### config.mk
export PLATFORM = asap7
export DESIGN_NAME = muldiv
export DESIGN_NICKNAME = d
export VERILOG_FILES = /design/src/rtl/muldiv_pkg.sv /design/src/rtl/muldiv_step.sv /design/src/rtl/muldiv.sv
export SDC_FILE = /design/constraint.sdc
export NUM_CORES = 1
export LEC_CHECK = 0
export ABC_AREA = 0
export BUFFER_PORTS_ARGS = -buffer_cell BUFx2_ASAP7_75t_R
export CAP_MARGIN = 15
export CORE_ASPECT_RATIO = 0.7
export CORE_MARGIN = 1.2
export CORE_UTILIZATION = 60
export CORNER = BC
export DETAILED_ROUTE_END_ITERATION = 6
export GPL_ROUTABILITY_DRIVEN = 0
export PLACE_DENSITY = 0.79
export SETUP_SLACK_MARGIN = 5.0
export SYNTH_ARGS = -nofsm -noshare
export SYNTH_HDL_FRONTEND = slang
export SYNTH_SLANG_ARGS = --single-unit
### constraint.sdc
# times in ps, capacitances in fF
create_clock -name clk -period 1490 [get_ports clk]
set_input_delay 447 -clock clk [delete_from_list [all_inputs] [get_ports clk]]
set_output_delay 447 -clock clk [all_outputs]
set_load 1 [all_outputs]
### src/rtl/muldiv_pkg.sv
// Shared encodings for the iterative multiply/divide unit.
package muldiv_pkg;
  typedef enum logic [1:0] {
    OP_MULT  = 2'd0,
    OP_MULTU = 2'd1,
    OP_DIV   = 2'd2,
    OP_DIVU  = 2'd3
  } op_e;

  typedef enum logic [1:0] {
    ST_IDLE = 2'd0,
    ST_RUN  = 2'd1,
    ST_DONE = 2'd2
  } state_e;

  localparam int DEF_WIDTH = 32;
  localparam logic [DEF_WIDTH-1:0] DIV0_QUOT = '1;

  function automatic logic op_is_div(input op_e op);
    return op[1];
  endfunction

  function automatic logic op_is_signed(input op_e op);
    return !op[0];
  endfunction
endpackage

### src/rtl/muldiv_step.sv
// One iteration of the unsigned datapath: shift-add multiply or restoring
// shift-subtract divide on the {acc_hi, acc_lo} pair.
module muldiv_step
  import muldiv_pkg::*;
#(
  parameter int WIDTH = DEF_WIDTH
) (
  input  logic [WIDTH-1:0] acc_hi,
  input  logic [WIDTH-1:0] acc_lo,
  input  logic [WIDTH-1:0] opnd,
  input  logic             is_div,
  output logic [WIDTH-1:0] nxt_hi,
  output logic [WIDTH-1:0] nxt_lo,
  output logic             q_bit
);
  logic [WIDTH:0] sum;
  logic [WIDTH:0] shl;
  logic [WIDTH:0] diff;

  always_comb begin
    sum  = {1'b0, acc_hi} + (acc_lo[0] ? {1'b0, opnd} : '0);
    shl  = {acc_hi, acc_lo[WIDTH-1]};
    diff = shl - {1'b0, opnd};
    if (is_div) begin
      // Borrow out of the trial subtract means the divisor did not fit.
      q_bit  = !diff[WIDTH];
      nxt_hi = q_bit ? diff[WIDTH-1:0] : shl[WIDTH-1:0];
      nxt_lo = {acc_lo[WIDTH-2:0], 1'b0};
    end else begin
      q_bit  = 1'b0;
      nxt_hi = sum[WIDTH:1];
      nxt_lo = {sum[0], acc_lo[WIDTH-1:1]};
    end
  end
endmodule

### src/rtl/muldiv.sv
// Iterative MULT/MULTU/DIV/DIVU unit with architectural HI/LO registers.
// Define MULDIV_FAST_MUL_EN for single-cycle multiplies (divides stay iterative).
module muldiv
  import muldiv_pkg::*;
#(
  parameter int WIDTH = DEF_WIDTH
) (
  input  logic             clk,
  input  logic             rst,
  input  logic             Start,
  input  logic [1:0]       Op,
  input  logic [WIDTH-1:0] SrcA,
  input  logic [WIDTH-1:0] SrcB,
  input  logic             HiWrEn,
  input  logic             LoWrEn,
  input  logic [WIDTH-1:0] WrData,
  output logic             Busy,
  output logic             Done,
  output logic             DivZero,
  output logic [WIDTH-1:0] Hi,
  output logic [WIDTH-1:0] Lo
);
  localparam int CW = $clog2(WIDTH);

  state_e           state_q, state_d;
  logic [CW-1:0]    cnt_q, cnt_d;
  op_e              op_q, op_d;
  logic [WIDTH-1:0] acc_hi_q, acc_hi_d;
  logic [WIDTH-1:0] acc_lo_q, acc_lo_d;
  logic [WIDTH-1:0] opnd_q, opnd_d;
  logic             neg_q, neg_d;
  logic             rem_neg_q, rem_neg_d;
  logic             dz_q, dz_d;
  logic [WIDTH-1:0] hi_q, hi_d;
  logic [WIDTH-1:0] lo_q, lo_d;

  logic [WIDTH-1:0] step_hi, step_lo;
  logic             step_q;
  logic [WIDTH-1:0] lo_nxt;
  op_e              op_in;
  logic             in_signed, in_div, a_neg, b_neg, start_ok;
  logic [WIDTH-1:0] a_mag, b_mag;
  logic [2*WIDTH-1:0] prod;
`ifdef MULDIV_FAST_MUL_EN
  logic [2*WIDTH-1:0] fast_prod;
`endif

  muldiv_step #(.WIDTH(WIDTH)) u_step (
    .acc_hi (acc_hi_q),
    .acc_lo (acc_lo_q),
    .opnd   (opnd_q),
    .is_div (op_is_div(op_q)),
    .nxt_hi (step_hi),
    .nxt_lo (step_lo),
    .q_bit  (step_q)
  );

  assign lo_nxt = step_lo | {{(WIDTH-1){1'b0}}, step_q};

  always_comb begin
    state_d   = state_q;
    cnt_d     = cnt_q;
    op_d      = op_q;
    acc_hi_d  = acc_hi_q;
    acc_lo_d  = acc_lo_q;
    opnd_d    = opnd_q;
    neg_d     = neg_q;
    rem_neg_d = rem_neg_q;
    dz_d      = dz_q;
    hi_d      = hi_q;
    lo_d      = lo_q;
    prod      = '0;
`ifdef MULDIV_FAST_MUL_EN
    fast_prod = '0;
`endif

    op_in     = op_e'(Op);
    in_signed = op_is_signed(op_in);
    in_div    = op_is_div(op_in);
    a_neg     = in_signed && SrcA[WIDTH-1];
    b_neg     = in_signed && SrcB[WIDTH-1];
    a_mag     = a_neg ? -SrcA : SrcA;
    b_mag     = b_neg ? -SrcB : SrcB;
    start_ok  = Start && (state_q != ST_RUN);

    unique case (state_q)
      ST_RUN: begin
        acc_hi_d = step_hi;
        acc_lo_d = lo_nxt;
        cnt_d    = cnt_q + 1'b1;
        if (cnt_q == CW'(WIDTH-1)) begin
          state_d = ST_DONE;
          if (op_is_div(op_q)) begin
            lo_d = dz_q ? {WIDTH{DIV0_QUOT[0]}} : (neg_q ? -lo_nxt : lo_nxt);
            hi_d = rem_neg_q ? -step_hi : step_hi;
          end else begin
            prod = {step_hi, lo_nxt};
            if (neg_q) prod = -prod;
            {hi_d, lo_d} = prod;
          end
        end
      end
      default: begin
        if (start_ok) begin
          op_d     = op_in;
          state_d  = ST_RUN;
          cnt_d    = '0;
          acc_hi_d = '0;
          dz_d     = in_div && (SrcB == '0);
          neg_d    = a_neg ^ b_neg;
          if (in_div && (SrcB == '0)) begin
            // Raw dividend through an all-ones quotient leaves SrcA as remainder.
            acc_lo_d  = SrcA;
            opnd_d    = '0;
            neg_d     = 1'b0;
            rem_neg_d = 1'b0;
          end else if (in_div) begin
            acc_lo_d  = a_mag;
            opnd_d    = b_mag;
            rem_neg_d = a_neg;
          end else begin
            acc_lo_d  = b_mag;
            opnd_d    = a_mag;
            rem_neg_d = 1'b0;
          end
`ifdef MULDIV_FAST_MUL_EN
          if (!in_div) begin
            fast_prod = a_mag * b_mag;
            if (a_neg ^ b_neg) fast_prod = -fast_prod;
            {hi_d, lo_d} = fast_prod;
            state_d      = ST_DONE;
          end
`endif
        end else begin
          state_d = ST_IDLE;
          if (HiWrEn) hi_d = WrData;
          if (LoWrEn) lo_d = WrData;
        end
      end
    endcase
  end

  always_ff @(posedge clk) begin
    if (rst) begin
      state_q   <= ST_IDLE;
      cnt_q     <= '0;
      op_q      <= OP_MULT;
      acc_hi_q  <= '0;
      acc_lo_q  <= '0;
      opnd_q    <= '0;
      neg_q     <= 1'b0;
      rem_neg_q <= 1'b0;
      dz_q      <= 1'b0;
      hi_q      <= '0;
      lo_q      <= '0;
    end else begin
      state_q   <= state_d;
      cnt_q     <= cnt_d;
      op_q      <= op_d;
      acc_hi_q  <= acc_hi_d;
      acc_lo_q  <= acc_lo_d;
      opnd_q    <= opnd_d;
      neg_q     <= neg_d;
      rem_neg_q <= rem_neg_d;
      dz_q      <= dz_d;
      hi_q      <= hi_d;
      lo_q      <= lo_d;
    end
  end

  assign Busy    = (state_q == ST_RUN);
  assign Done    = (state_q == ST_DONE);
  assign DivZero = (state_q == ST_DONE) && dz_q;
  assign Hi      = hi_q;
  assign Lo      = lo_q;
endmodule

* After elaboration in Yosys (flattened, before gate mapping)
Cells that the tools add are included.
** Word-level totals
- Output and inout port bits :: 67
- Flip-flop bits (word level) :: 172
- Logic and storage cells :: 79
- Input port bits :: 103
** Cells by class
- Multiplexer cells :: 37
- Add/subtract/negate cells :: 8
- Eq/ne operators :: 6
- Bitwise gates (word level) :: 3
- Reduce and logical (&&, ||, !) cells :: 14
** Operators by type and width (count)
- $mux 32 :: 27
- $neg 32->32 :: 4
- $mux 64 :: 1
- $neg 64->64 :: 1
- $add 32x33->33 :: 1
- $sub 33x32->33 :: 1
- $logic_not 32->1 :: 1
- $or 32x1->32 :: 1
- $mux 5 :: 2
- $reduce_and 3->1 :: 2
- $reduce_bool 2->1 :: 3
- $add 5x1->5 const B :: 1
- $eq 5x5->1 const B :: 1
- $logic_and 1x1->1 :: 5
- $mux 1 :: 5
- $mux 2 :: 2
- $ne 2x1->1 const B :: 2
- $eq 2x1->1 const B :: 1
- $eq 2x2->1 const B :: 1
- $logic_not 1->1 :: 2
- $ne 2x2->1 const B :: 1
- $reduce_and 2->1 :: 1
- $not 1->1 :: 1
- $xor 1x1->1 :: 1

* Longest topological paths before layout
Gate-level depths: netlist of the first run.
- Depth after elaboration :: 10
- Depth in mapped cells :: 21
- Depth with buffers taken out :: 17

* Hierarchy
A second synthesis of the first run with hierarchy kept.
** Unflattened totals
- Cells, all modules :: 2734
- Area, all modules :: 309.490 um^2
** By module, submodules not included
- muldiv :: area each 188.665 um^2, seq. area each 49.864 um^2, cells an instance 1624, instances 1
- muldiv_step :: area each 120.824 um^2, seq. area each 0.000 um^2, cells an instance 1110, instances 1

* Worst setup path after synthesis of the first run
Ideal clock, no wire load.
- Kind :: input-to-reg
- From :: in SrcB[4]
- To :: reg acc_lo_q[1]
- Setup time :: 15.4 ps
- Required time :: 1474.6 ps
- Stages on the path :: 17
- Arrival time :: 877.9 ps
- Setup slack :: 596.7 ps
- Path buffers :: 2
- Path through :: OR5x1 > OR5x1 > OR5x1 > OR5x1 > OR3x1 > OR4x1 > OR4x1 > OR4x1 > BUFx3 > OR2x2 > BUFx3 > AND3x1 > XNOR2x1 > AND2x2 > AO21x1 > OA222x2 > NOR2x2
** On the way
- Cells in the longest elaborated chain, start to end :: 5
** Ends and longest elaborated chain
- from (decl) :: RTL line muldiv.sv:13 : input logic [WIDTH-1:0] SrcB,
- $logic_not 32->1 :: RTL line muldiv.sv:111 : if (in_div && (SrcB == '0)) begin
- $logic_and 1x1->1 :: RTL line muldiv.sv:111
- $mux 32 :: RTL line muldiv.sv:111
- $mux 32 :: RTL line muldiv.sv:104 : if (start_ok) begin
- $mux 32 :: RTL line muldiv.sv:86 : unique case (state_q)
- to (signal assigned) :: RTL line muldiv.sv:161 : acc_lo_q <= acc_lo_d;
- to (decl) :: RTL line muldiv.sv:29 : logic [WIDTH-1:0] acc_lo_q, acc_lo_d;
Every way passes these cells. The select of a mux whose other input is x is not followed.
A chain may end at the register's enable or synchronous reset.

* Worst setup path in the final report of the first run
- From :: in SrcB[3]
- To :: reg acc_lo_q[1]
Same word-level chain as after synthesis.

==> flow_results.org, run 1 <==
** Outcome
- Outcome :: finished, final reports clean

** Route
- Routed length on M2 :: around 3000 um
- The detail route stage leaves a number of antenna-violating nets equal to 0.
- Summed over all layers, the routed wires come to 8350 um.
- After detailed routing, the M3 layer carries between 3000 and 4000 um of wire.
- Remaining DRCs :: 0
- After the first detailed-routing iteration, the DRC count stood at 802.
- Detailed-route via count :: around 26000
- Routed length per instance :: slightly above 3 um
- Number of iterations in the first detailed-routing pass :: 4
- Routed M4 length :: approximately 1600 um
- Number of vias per cell after detailed routing :: about 9.3

** Yosys
- The synthesized netlist devotes 13.7% of its cell area to XOR and XNOR gates.
- Synth unique cells :: 44
- Synthesis produced a netlist with a net count of ~2700.
- Syn_area_per_cell :: 0.116 um2
- Summing the areas of all and, or, nand and nor instances in the mapped netlist gives 26.4% of the synthesized area.
- Number of warnings issued by yosys :: 1
- Of the synthesized area, sequential elements account for 16.7%.
- The commonest cells after synthesis are 244 x AO21x1, 236 x AND2x2, 211 x XNOR2x2, 202 x BUFx2, 171 x DFFHQNx1.
- Area fraction of the dominant cell type after synthesis :: between 10% and 20%
- AO21x1 is the most common cell in the netlist.
- Leading area contributor after synthesis :: DFFHQNx1
- For this run, the leading register cell type out of synthesis is DFFHQNx1.
- FFs w/ async S/R, synth :: 0%
- The synthesized netlist devotes between 30% and 40% of its cell area to compound gates.
- Netlist area before placement :: about 300 um2
- Gate count of the mapped netlist :: 2559
- By area the synthesized netlist is led by DFFHQNx1 17%, XNOR2x2 11%, AO21x1 7.2%.
- Count of state elements after synthesis :: ~170
- By area, the combinational part of the netlist is dominated by compound AO/OA/AOI/OAI gates.
- Share of synthesized cell area in full adder, half adder and majority cells :: about 1.1%

** Floorplanning
- Pin placement for this block handled between 150 and 200 I/O pins.
- The floorplan step defined a die boundary enclosing 611 um2.
- After floorplanning, the core was divided into 68 placement rows.
- Area of the core :: 488 um2
- Die H :: about 21 um
- Die outline width :: between 20 and 30 um
- Once the floorplan was initialized, standard cells occupied about three fifths of the core.

** Timing
- In this run the tightest slew margin relative to its limit is between 20 and 30%.
- Worst Hold Slack :: around 41 ps
- Slew Viols, Final :: 0
- Final Hold Vio Count :: 0
- After layout, the minimum clock period comes to a little over 900 ps.
- Fmax :: approximately 1100 MHz
- On the final layout, the worst clock skew is roughly 7.2 ps.
- Setup repair after global routing missed its margin :: false
- Adding up every negative setup slack in the final design gives 0 ps.
- At the pin with the least slew margin, the transition time is about 220 ps.
- Setup violations remaining at the end of the flow were counted as 0.
- After layout, the worst path uses around three fifths of the clock period.

** Final layout
- After the flow finishes, the layout carries non-filler instances totaling 2736.
- Antenna Diode Count :: 0
- Ratio of cells with drive above 1 in the final layout :: around 45%
- After the last flow step, the layout net total stands at 2657.
- Area Overhead vs Synth :: 4.48%

** Critical path
- Start point of the critical path :: SrcB[3]
- Arrival time of data at the critical path endpoint :: 967 ps
- CP endpoint kind :: flip-flop
- Critical path class :: primary input to flip-flop
- Measured in cells, the most critical reg-to-reg path has a length of 15.
- The worst register-to-register path begins at acc_hi_q[11]$_SDFFE_PP0P_.
- STA classifies the critical path startpoint as a primary input.
- Highest fanout seen on the critical path :: 36
- Required time reported for the critical path endpoint :: 1535 ps
- Worst R2R End :: Hi[24]$_SDFFE_PP0P_
- The setup check on the worst reg-to-reg path leaves a slack of between 800 and 900 ps.

** Global routing
- Remaining Overflow, GRT :: 0
- The first global-routing pass estimated between 10000 and 15000 um of wire.
- The via count of the first global-routing pass is ~21000.
- Global routing used around 16% of the available tracks.
- Largest net degree at the start of global routing :: 68

** Clock network
- Buffers added to address setup during post-CTS repair amount to 0.
- CTS clk-pin slew, worst paths :: 22 ps
- Hold-fix buffers, CTS :: 0
- Clock insertion delay at the later pin of the skew report :: 64 ps
- Clock Sinks :: about 170
- Gates resized during post-CTS repair numbered 0.
- The clock passes through at most 2 buffers.
- TritonCTS built the clock tree.
- In this run the number of H-tree levels came out at 4.
- CTS placed an instance of BUFx8 at the clock tree root.
- The number of clock buffers added by TritonCTS is 17.

** Power and ir drop
- For this design the static power due to leakage is approximately 0.21 uW.
- Worst voltage drop across the vdd grid :: 0.00163 V
- Power per unit of standard cell area :: roughly 2600 nW/um2
- Overall power consumption after layout is estimated at about 800 uW.

** Placed design
- Post-DP HPWL :: about 6400 um
- Placed insts :: ~2700
- Number of port buffers :: between 150 and 200

** Hold path
- Hold endpoint :: Hi[0]$_SDFFE_PP0P_
- Type of the most critical hold path :: flip-flop to flip-flop
- Along the worst hold path, the cell count comes to 1.
- In this run the most critical hold path is launched from Hi[0]$_SDFFE_PP0P_.

** Job
- Max capacitance violation total :: 0
==> power by group <==
group	total, uW	switching, uW	internal, uW
Clock	222	105	117
Combinational	357	178	179
Sequential	219	24.5	195
==> kinds of logic (layout without fill, tap and decap cells) <==
kind of cell	after synthesis	in the layout
AND/OR/NAND/NOR	864	864
flip-flops	171	171
AO/OA/AOI/OAI	868	868
buffers and inverters	378	384
adder cells (fa/ha/maj)	24	24
XOR/XNOR	254	254
==> layer usage <==
layer / global-route usage [%] / part of all wire (%) / up-vias
M1: - / - / 9121
M2: 40.6 / 36 / 13679
M3: 28.0 / 43 / 2513
M4: 7.02 / 19 / 182
M5: 2.12 / 1.7 / 8
M6: 0 / 0.072 / 2
M7: 0.0467 / 0.024 / -
==> worst max-delay path by stage <==
stage | end | slack (ps) | cells after the start
2_1_floorplan | acc_lo_q[1]$_SDFFE_PP0P_ | 597 | 17
3_5_place_dp | acc_lo_q[1]$_SDFFE_PP0P_ | 515 | 16
3_3_place_gp | acc_lo_q[1]$_SDFFE_PP0P_ | 523 | 16
4_1_cts | acc_lo_q[1]$_SDFFE_PP0P_ | 578 | 16
6_report | acc_lo_q[1]$_SDFFE_PP0P_ | 568 | 16
5_1_grt | acc_lo_q[1]$_SDFFE_PP0P_ | 563 | 16
==> sequential cells by signal (all words and copies together) (netlist names) <==
| name | flops |
|---|---|
| opnd_q | 32 |
| Hi | 32 |
| acc_lo_q | 32 |
| dz_q | 1 |
| cnt_q | 5 |
| acc_hi_q | 32 |
| neg_q | 1 |
| Lo | 32 |
| rem_neg_q | 1 |
| op_q | 1 |
| state_q | 2 |
==> area by class of cell <==
cell class              instances  area [um2]
fillers                      2553         176
flip-flops and latches        171        49.9
multi-input cells            2010         225
clock inverters                15        4.83
repair buffers                182        13.5
clock buffers                  17        5.31
inverters                     170        7.46
well taps                     171        4.99
==> worst max-delay path, cell delays in order <==
cell,delay (ps)
BUFx2,15
OR5x1,38
OR5x1,47
OR5x1,47
OR5x1,46
OR3x1,31
OR4x1,35
OR4x1,35
OR4x1,47
OR2x2,64
AND3x1,28
XNOR2x1,15
AND2x2,14
AO21x1,16
OA222x2,24
NOR2x2,7
==> layout by cell type, fill, tap and decap left out, types with 85 or more instances in the layout <==
master,instances
AO21x1,244
AND2x2,236
XNOR2x2,211
DFFHQNx1,169
BUFx2,169
INVx1,168
OA21x2,166
AND3x1,135
OA211x2,116
NOR2x1,114
NAND2x1,103
OR2x2,85
==> through the flow <==
| stage | util, % | setup slack [ps] | instance area, um2 |
|---|---|---|---|
| 6_report | 63.8 | 568 | 311 |
| 3_5_place_dp | 61.8 | 515 | 301 |
| 3_3_place_gp | 61.8 | 523 | 301 |
| 4_1_cts | 63.8 | 578 | 311 |
| 2_1_floorplan | - | 597 | 298 |
| 5_1_grt | 63.8 | 563 | 311 |
(Power assumes the default switching activity.)
==> run 2, diff against run 1 <==
- CORE_UTILIZATION: 60 -> 56
- PLACE_DENSITY: 0.79 -> 0.78
- clock period: 1490 -> 760 ps (I/O delays scaled with it)
==> run 2 against run 1 <==
Effect of this change: cell count increased by 0.51%; clock power increased by 95%; critical path depth decreased by 1; non-clock buffer count increased by 9; global-route usage decreased by 1.0 points; sequential power increased by 95%; critical endpoint is now acc_lo_q[13]$_SDFFE_PP0P_; largest power group unchanged.
==> flow_results.org, run 2 (synthesized netlist as in run 1, its figures left out) <==
** Clock network
- Clock-pin slew was measured on the worst setup and hold paths at between 10 and 15 ps.
- TritonCTS created 17 clock buffers.
- Clock tree synthesis selected as its root buffer the cell BUFx8.
- The longest clock path from root to sink contains 2 buffers.
- Buffers added to address setup during post-CTS repair amount to 0.
- TritonCTS built the clock tree.
- Hold-fix buffers, CTS :: 0
- At the later pin of the worst-skew pair, clock insertion delay measures ~66 ps.
- # resized after CTS :: 0
- CTS H-Tree Depth :: 4
- Clock Sinks :: 171

** Global routing
- Number of global-route vias before repair :: ~22000
- Global routing used between 10% and 20% of the available tracks.
- The first global-routing pass estimated approximately 12000 um of wire.
- Entering global routing, the biggest net connects roughly 80 pins.
- Global routing finished with a remaining overflow of 0.

** Route
- Remaining DRCs :: 0
- In the final routing, the length of wire on M2 measures ~3000 um.
- In the detailed route, the total length drawn on M3 is ~3600 um.
- After detailed routing, the average wire length per cell comes to ~3.1 um.
- The final route contains 25625 vias.
- Routed M4 length :: ~1600 um
- Final wirelength :: 8400 um
- Using the TritonRoute via totals, the vias-per-cell ratio works out to a little over 9.
- Drt first-iter violations :: 689
- Residual antenna-violating net count after detailed routing :: 0
- Number of iterations in the first detailed-routing pass :: 4
- Top metal layer carrying routed signals :: M6

** Final layout
- At the end of the flow the core is filled with cells to between 60% and 70%.
- Multi-input gate area in the final layout :: about 230 um2
- The number of antenna diodes in the final layout is 0.
- Highest-count cells in the layout ignoring fill and taps :: 244 x AO21x1, 236 x AND2x2, 211 x XNOR2x2
- Count of nets after finishing :: roughly 2700
- Leaving out fill and tap cells, the most frequent cell in the layout is AO21x1.
- Count of filler cells inserted in the layout :: about 2700
- The post-route netlist has a little under half of its cells at a drive strength greater than 1.
- In the final layout, flip-flops and latches occupy approximately 50 um2.
- Finished Layout Cells :: around 2800
- Area Overhead vs Synth :: 4.59%

** Critical path
- The critical path starts at SrcB[3].
- STA classifies the critical path startpoint as a primary input.
- In this run the critical register-to-register path is launched from opnd_q[0]$_SDFFE_PP0P_.
- CP endpoint kind :: flip-flop
- Among cell families on the critical path, the largest total delay comes from simple AND/OR/NAND/NOR gates.
- In this design, the stage delay of the slowest critical-path cell is 48 ps.
- In this run the worst path has a maximum fanout of 16.
- Arrival time of data at the critical path endpoint :: 705 ps
- The critical path is of the primary input to flip-flop type.
- Number of buffers and inverters on the critical path :: 2
- Crit path top cell by count :: OR5x1
- Library cell contributing the largest single delay on the critical path :: OR5x1
- Required time reported for the critical path endpoint :: 804 ps
- Walking the worst path, the cells encountered are BUFx2 -> OR5x1 -> OR5x1 -> OR5x1 -> OR5x1 -> OR3x1 -> OR4x1 -> OR4x1 -> OR4x1 -> OR2x2 -> BUFx3 -> AO21x1 -> OA211x2 -> AO21x1 -> OAI22x1.

** Timing
- Across all hold checks on the routed design, the worst slack comes to approximately 40 ps.
- Dividing the final minimum period by the clock period gives just under 90%.
- Relative slew slack :: a little under two fifths
- Setup tns final :: 0 ps
- The number of max-slew violations in the final report came to 0.
- Worst Max-Slew Pin Slew :: ~200 ps
- Setup repair after global routing missed its margin :: false
- Setup violations remaining at the end of the flow were counted as 0.
- Subtracting the final worst setup slack from the clock period gives approximately 660 ps.
- Across the routed clock network, the largest skew measured is 7.81 ps.
- Final Hold Vio Count :: 0
- Fmax :: 1510 MHz

** Floorplanning
- Std-Cell Rows :: 70
- The floorplan step set the die width to ~30 um.
- Initial cell density of the core :: a little under three fifths
- Die Outline Area :: between 600 and 700 um2
- 170 I/O pins were placed.
- After floorplanning, the core was sized to cover 519 um2.
- Die H :: about 22 um

** Power and ir drop
- Internal Dissipation :: 960 uW
- In this run the power spent charging and discharging nets is just over 600 uW.
- Cell leakage power :: about 0.22 uW
- Worst voltage drop across the vdd grid :: 0.00339 V
- Per report_power, the combinational group accounts for between 40 and 50% of the total.
- Of the total power, the clock network draws between 20% and 30%.
- Power per unit of standard cell area :: 5020 nW/um2
- Sequential cells burn 27.2% of the power.
- Share of total power consumed by net switching :: between 30% and 40%

** Outcome
- Outcome :: finished, final reports clean

** Placed design
- Placed insts :: roughly 2700
- Post-DP HPWL :: roughly 6500 um
- Number of port buffers :: 169

** Hold path
- The worst hold path begins at Lo[7]$_SDFFE_PP0P_.
- The path class of the tightest hold or removal check is flip-flop to flip-flop.

** Job
- Max-cap violations in this run came to 0.
[run 2: cell count changes in the layout (fill, tap and decap cells not counted)]
cell	delta
BUFx3	+8
CKINVDCx10	-3
CKINVDCx8	+3
CKINVDCx6p67	-2
INVx6	+2
BUFx6f	+1
CKINVDCx11	+1
CKINVDCx12	-1
CKINVDCx5p33	-1
INVx13	+1
[run 2: cell type report]
| cell class | count | share of cell area (%) |
|---|---|---|
| Multi-Input combinational cell | 2010 | 72.3 |
| Clock buffer | 17 | 1.70 |
| Inverter | 170 | 2.39 |
| Tap cell | 176 | 1.65 |
| Clock inverter | 15 | 1.34 |
| Sequential cell | 171 | 16.0 |
| Timing Repair Buffer | 191 | 4.59 |
[run 2: worst register-to-register path: stages (launching register included)]
cell,delay [ps]
DFFHQNx1,55
INVx1,19
AND2x2,22
FAx1,25
MAJx2,25
OA21x2,19
AO21x1,29
AOI211x1,64
OAI21x1,119
AND3x1,49
OR4x1,27
AND3x1,39
AND5x1,41
OA21x2,25
OA21x2,18
AO21x1,13
XOR2x2,24
OA211x2,18
[run 2: power by group through the flow]
| stage | clock (uW) | sequential [uW] | combinational (uW) |
|---|---|---|---|
| 5_1_grt | 444 | 427 | 723 |
| 3_3_place_gp | 0 | 435 | 684 |
| 6_report | 434 | 426 | 705 |
| 2_1_floorplan | 0 | 408 | 618 |
| 3_5_place_dp | 0 | 435 | 690 |
| 4_1_cts | 433 | 425 | 693 |
[run 2: per-layer routing]
layer,up-vias,global-route usage (%)
M7,-,0
M6,0,0
M5,10,2.05
M4,194,6.69
M3,2539,26.5
M2,13742,37.7
M1,9140,-
[run 2: final timing paths]
path,endpoint,cells after the start,slack (ps)
worst max register to register,Hi[24]$_SDFFE_PP0P_,17,122
worst max-delay path,acc_lo_q[13]$_SDFFE_PP0P_,15,99
worst min register to register,Lo[7]$_SDFFE_PP0P_,1,40
worst min-delay path,Lo[7]$_SDFFE_PP0P_,1,40
[run 2: stage by stage]
stage / instance area, um2 / power (uW) / setup slack (ps)
after CTS: 312 / 1550 / 112
after global placement: 302 / 1120 / 51.9
after global routing: 312 / 1590 / 93.0
after detailed placement: 302 / 1130 / 43.3
final: 312 / 1560 / 99.0
after floorplan: 298 / 1030 / 85.7
==> run 3, diff against run 2 <==
- CELL_PAD_IN_SITES_DETAIL_PLACEMENT: default -> 0
- CELL_PAD_IN_SITES_GLOBAL_PLACEMENT: default -> 2
- CORE_UTILIZATION: 56 -> 36
- PLACE_DENSITY: 0.78 -> 0.77
==> run 3 against run 2 <==
Effect of this change: global-route usage decreased by 3.5 points; non-clock buffer count increased by 1; wire length increased by 14%; clock power increased by 2%; die area increased by 50%; sequential share of layout area decreased by 0.076 points; flip-flop and latch count unchanged; power increased by 1.2%; worst hold slack got worse by 0.14 ps; largest cell class unchanged; highest routed layer is now M5.
==> flow_results.org, run 3 (synthesized netlist as in run 1, its figures left out) <==
** Timing
- Layout Skew :: between 10 and 15 ps
- For the pin with the worst max-slew slack, the measured transition is between 200 and 250 ps.
- After routing, the total negative slack on setup checks comes to 0 ps.
- For this run, the top clock speed supported by timing is approximately 1500 MHz.
- Setup repair after global routing left no endpoint under its margin.
- Relative slew slack :: 32.5%
- Slew Viols, Final :: 0
- Final critical path time including I/O delays and setup :: between 600 and 700 ps
- Final Hold Vio Count :: 0
- Total setup violations reported at the end of the flow :: 0
- The worst path uses a little under nine tenths of the clock period.

** Global routing
- M3 track demand over resource :: approximately a fifth
- For this run, global-route usage on M2 was measured as between 30% and 40%.
- Global Route M4 Usage :: 3.86%
- Global-route wire length before repair :: approximately 14000 um
- GRT Resource Usage Total :: between 10% and 20%
- Number of global-route vias before repair :: ~21000
- Gr busiest metal :: M2
- Entering global routing, the biggest net connects between 60 and 70 pins.
- Global routing finished with a remaining overflow of 0.

** Job
- Max capacitance violation total :: 0

** Clock network
- TritonCTS built the clock tree.
- After clock tree synthesis, the clock-pin slew on the worst setup and hold paths is roughly 14 ps.
- After clock tree synthesis, the setup repair step added 0 buffers.
- The cell sitting at the root of the clock tree is a BUFx8.
- No sink is reached through more buffers than the 2 on the longest clock path.
- At the later pin of the worst-skew pair, clock insertion delay measures 68 ps.
- The number of gates resized after CTS was 0.
- CTS built an H-tree with a depth of 4.
- Hold-fix buffers, CTS :: 0
- TritonCTS created 17 clock buffers.
- Clock Sinks :: approximately 170

** Power and ir drop
- Cell leakage power :: approximately 0.22 uW
- Clock share of power :: between 20% and 30%
- Fraction of power consumed by combinational cells :: a little under half
- Fraction of power consumed by sequential logic :: 27.0%
- For this design the total switching power over the nets is 607 uW.
- Internal Dissipation :: about 1000 uW
- Power spread over the standard cell area amounts to slightly above 5000 nW/um2.
- Of the total power, the share spent switching nets is a little under two fifths.
- IR analysis of the VDD net gives a maximum drop of roughly 0.0025 V.

** Critical path
- STA classifies the critical path endpoint as a flip-flop.
- Arrival time of data at the critical path endpoint :: between 600 and 700 ps
- The setup path with the least slack is of type primary input to flip-flop.
- Start point of the critical path :: SrcB[3]
- The worst setup path is launched from a primary input.
- Required time reported for the critical path endpoint :: 806 ps
- The startpoint identified for the worst register-to-register timing path is acc_hi_q[12]$_SDFFE_PP0P_.
- Of all nets on the critical path, the largest fanout is 13.

** Route
- The first detailed-routing pass ran for 4 iterations.
- Detailed-route via count :: approximately 25000
- Residual antenna-violating net count after detailed routing :: 0
- Remaining DRCs :: 0
- Number of vias per cell after detailed routing :: between 9 and 10
- Dividing the detail-routed wire length by the instance count gives between 3 and 4 um.
- In this run, the number of DRC markers left after iteration 0 of detailed routing was roughly 840.
- The final layout contains routed wiring with a total length of ~9600 um.

** Placed design
- Area post-placement :: about 300 um2
- Number of port buffers :: roughly 170
- The wire-length estimate of the detail-placed layout is about 7500 um.

** Outcome
- The run finished with clean final reports.

** Floorplanning
- Die H :: 26.5 um
- Die Outline Area :: between 900 and 1000 um2
- Initial cell density of the core :: roughly 37%
- # IOs :: 170
- After floorplanning, the core was divided into about 90 placement rows.
- The region available for standard cell placement spans a little over 800 um2.
- From left edge to right edge, the die measures 36.8 um.

** Final layout
- Of the cells placed in the final design, the portion with a size suffix greater than 1 is between 40% and 50%.
- The repair_antennas step left the layout with diodes totalling 0.
- Area Overhead vs Synth :: 5.09%
- Commonest non-fill, non-tap cell in the layout :: AO21x1
- After filler insertion, the fill cell instance count of the layout stands at ~4000.
- The library cells used most frequently in the layout, excluding fill and tap cells, are 244 x AO21x1, 236 x AND2x2, 211 x XNOR2x2.
- For this run, the share of the core covered by cells in the final layout is roughly two fifths.
- Design area :: around 310 um2
- Count of nets after finishing :: approximately 2700

** Hold path
- Type of the most critical hold path :: flip-flop to flip-flop
- HP Start :: Lo[3]$_SDFFE_PP0P_
-- run 3: worst paths after layout --
| path | end | slack [ps] | cells past startpoint |
|---|---|---|---|
| hold reg to reg | Lo[3]$_SDFFE_PP0P_ | 40 | 1 |
| setup / recovery | acc_lo_q[1]$_SDFFE_PP0P_ | 109 | 16 |
| setup reg to reg | Hi[25]$_SDFFE_PP0P_ | 133 | 15 |
| hold / removal | Lo[3]$_SDFFE_PP0P_ | 40 | 1 |
-- run 3: power groups by stage --
stage               Clock [uW]  Sequential (uW)  Combinational, uW
global route               455              430                737
finish                     441              428                714
floorplan                    0              408                618
detailed placement           0              438                705
CTS                        442              428                706
global placement             0              438                703
-- run 3: routing by layer --
metal	wire length [um]	vias up
M5	175	0
M6	0	0
M1	-	9141
M2	4390	14311
M7	0	-
M4	1110	178
M3	3900	1787
-- run 3: stage by stage --
step                      cells  hold WS, ps  total power, uW  setup WS (ps)
after global routing       2796         42.1             1620            101
after floorplan            2559         39.0             1030           85.7
after global placement     2764         40.3             1140           50.5
after detailed placement   2764         40.1             1140           47.1
after CTS                  2796         40.8             1580            114
final                      2796         40.2             1580            109
-- run 3: area by class of cell --
class	instances	area [um2]	area share, %
multi-input combinational	2010	225	72.0
clock buffer	18	5.74	1.83
inverter	170	7.46	2.38
clock inverter	14	3.82	1.22
tap	221	6.44	2.06
sequential	171	49.9	15.9
timing repair buffer	192	14.4	4.59
-- run 3: critical path, cell delays in order --
cell and delay [ps]:
BUFx2 14, OR5x1 37, OR5x1 47, OR5x1 46
OR5x1 47, OR3x1 33, OR4x1 36, OR4x1 36
OR4x1 31, OR2x2 34, AND3x1 23, XNOR2x1 15
AND2x2 14, AO21x1 16, OA222x2 24, NOR2x2 7
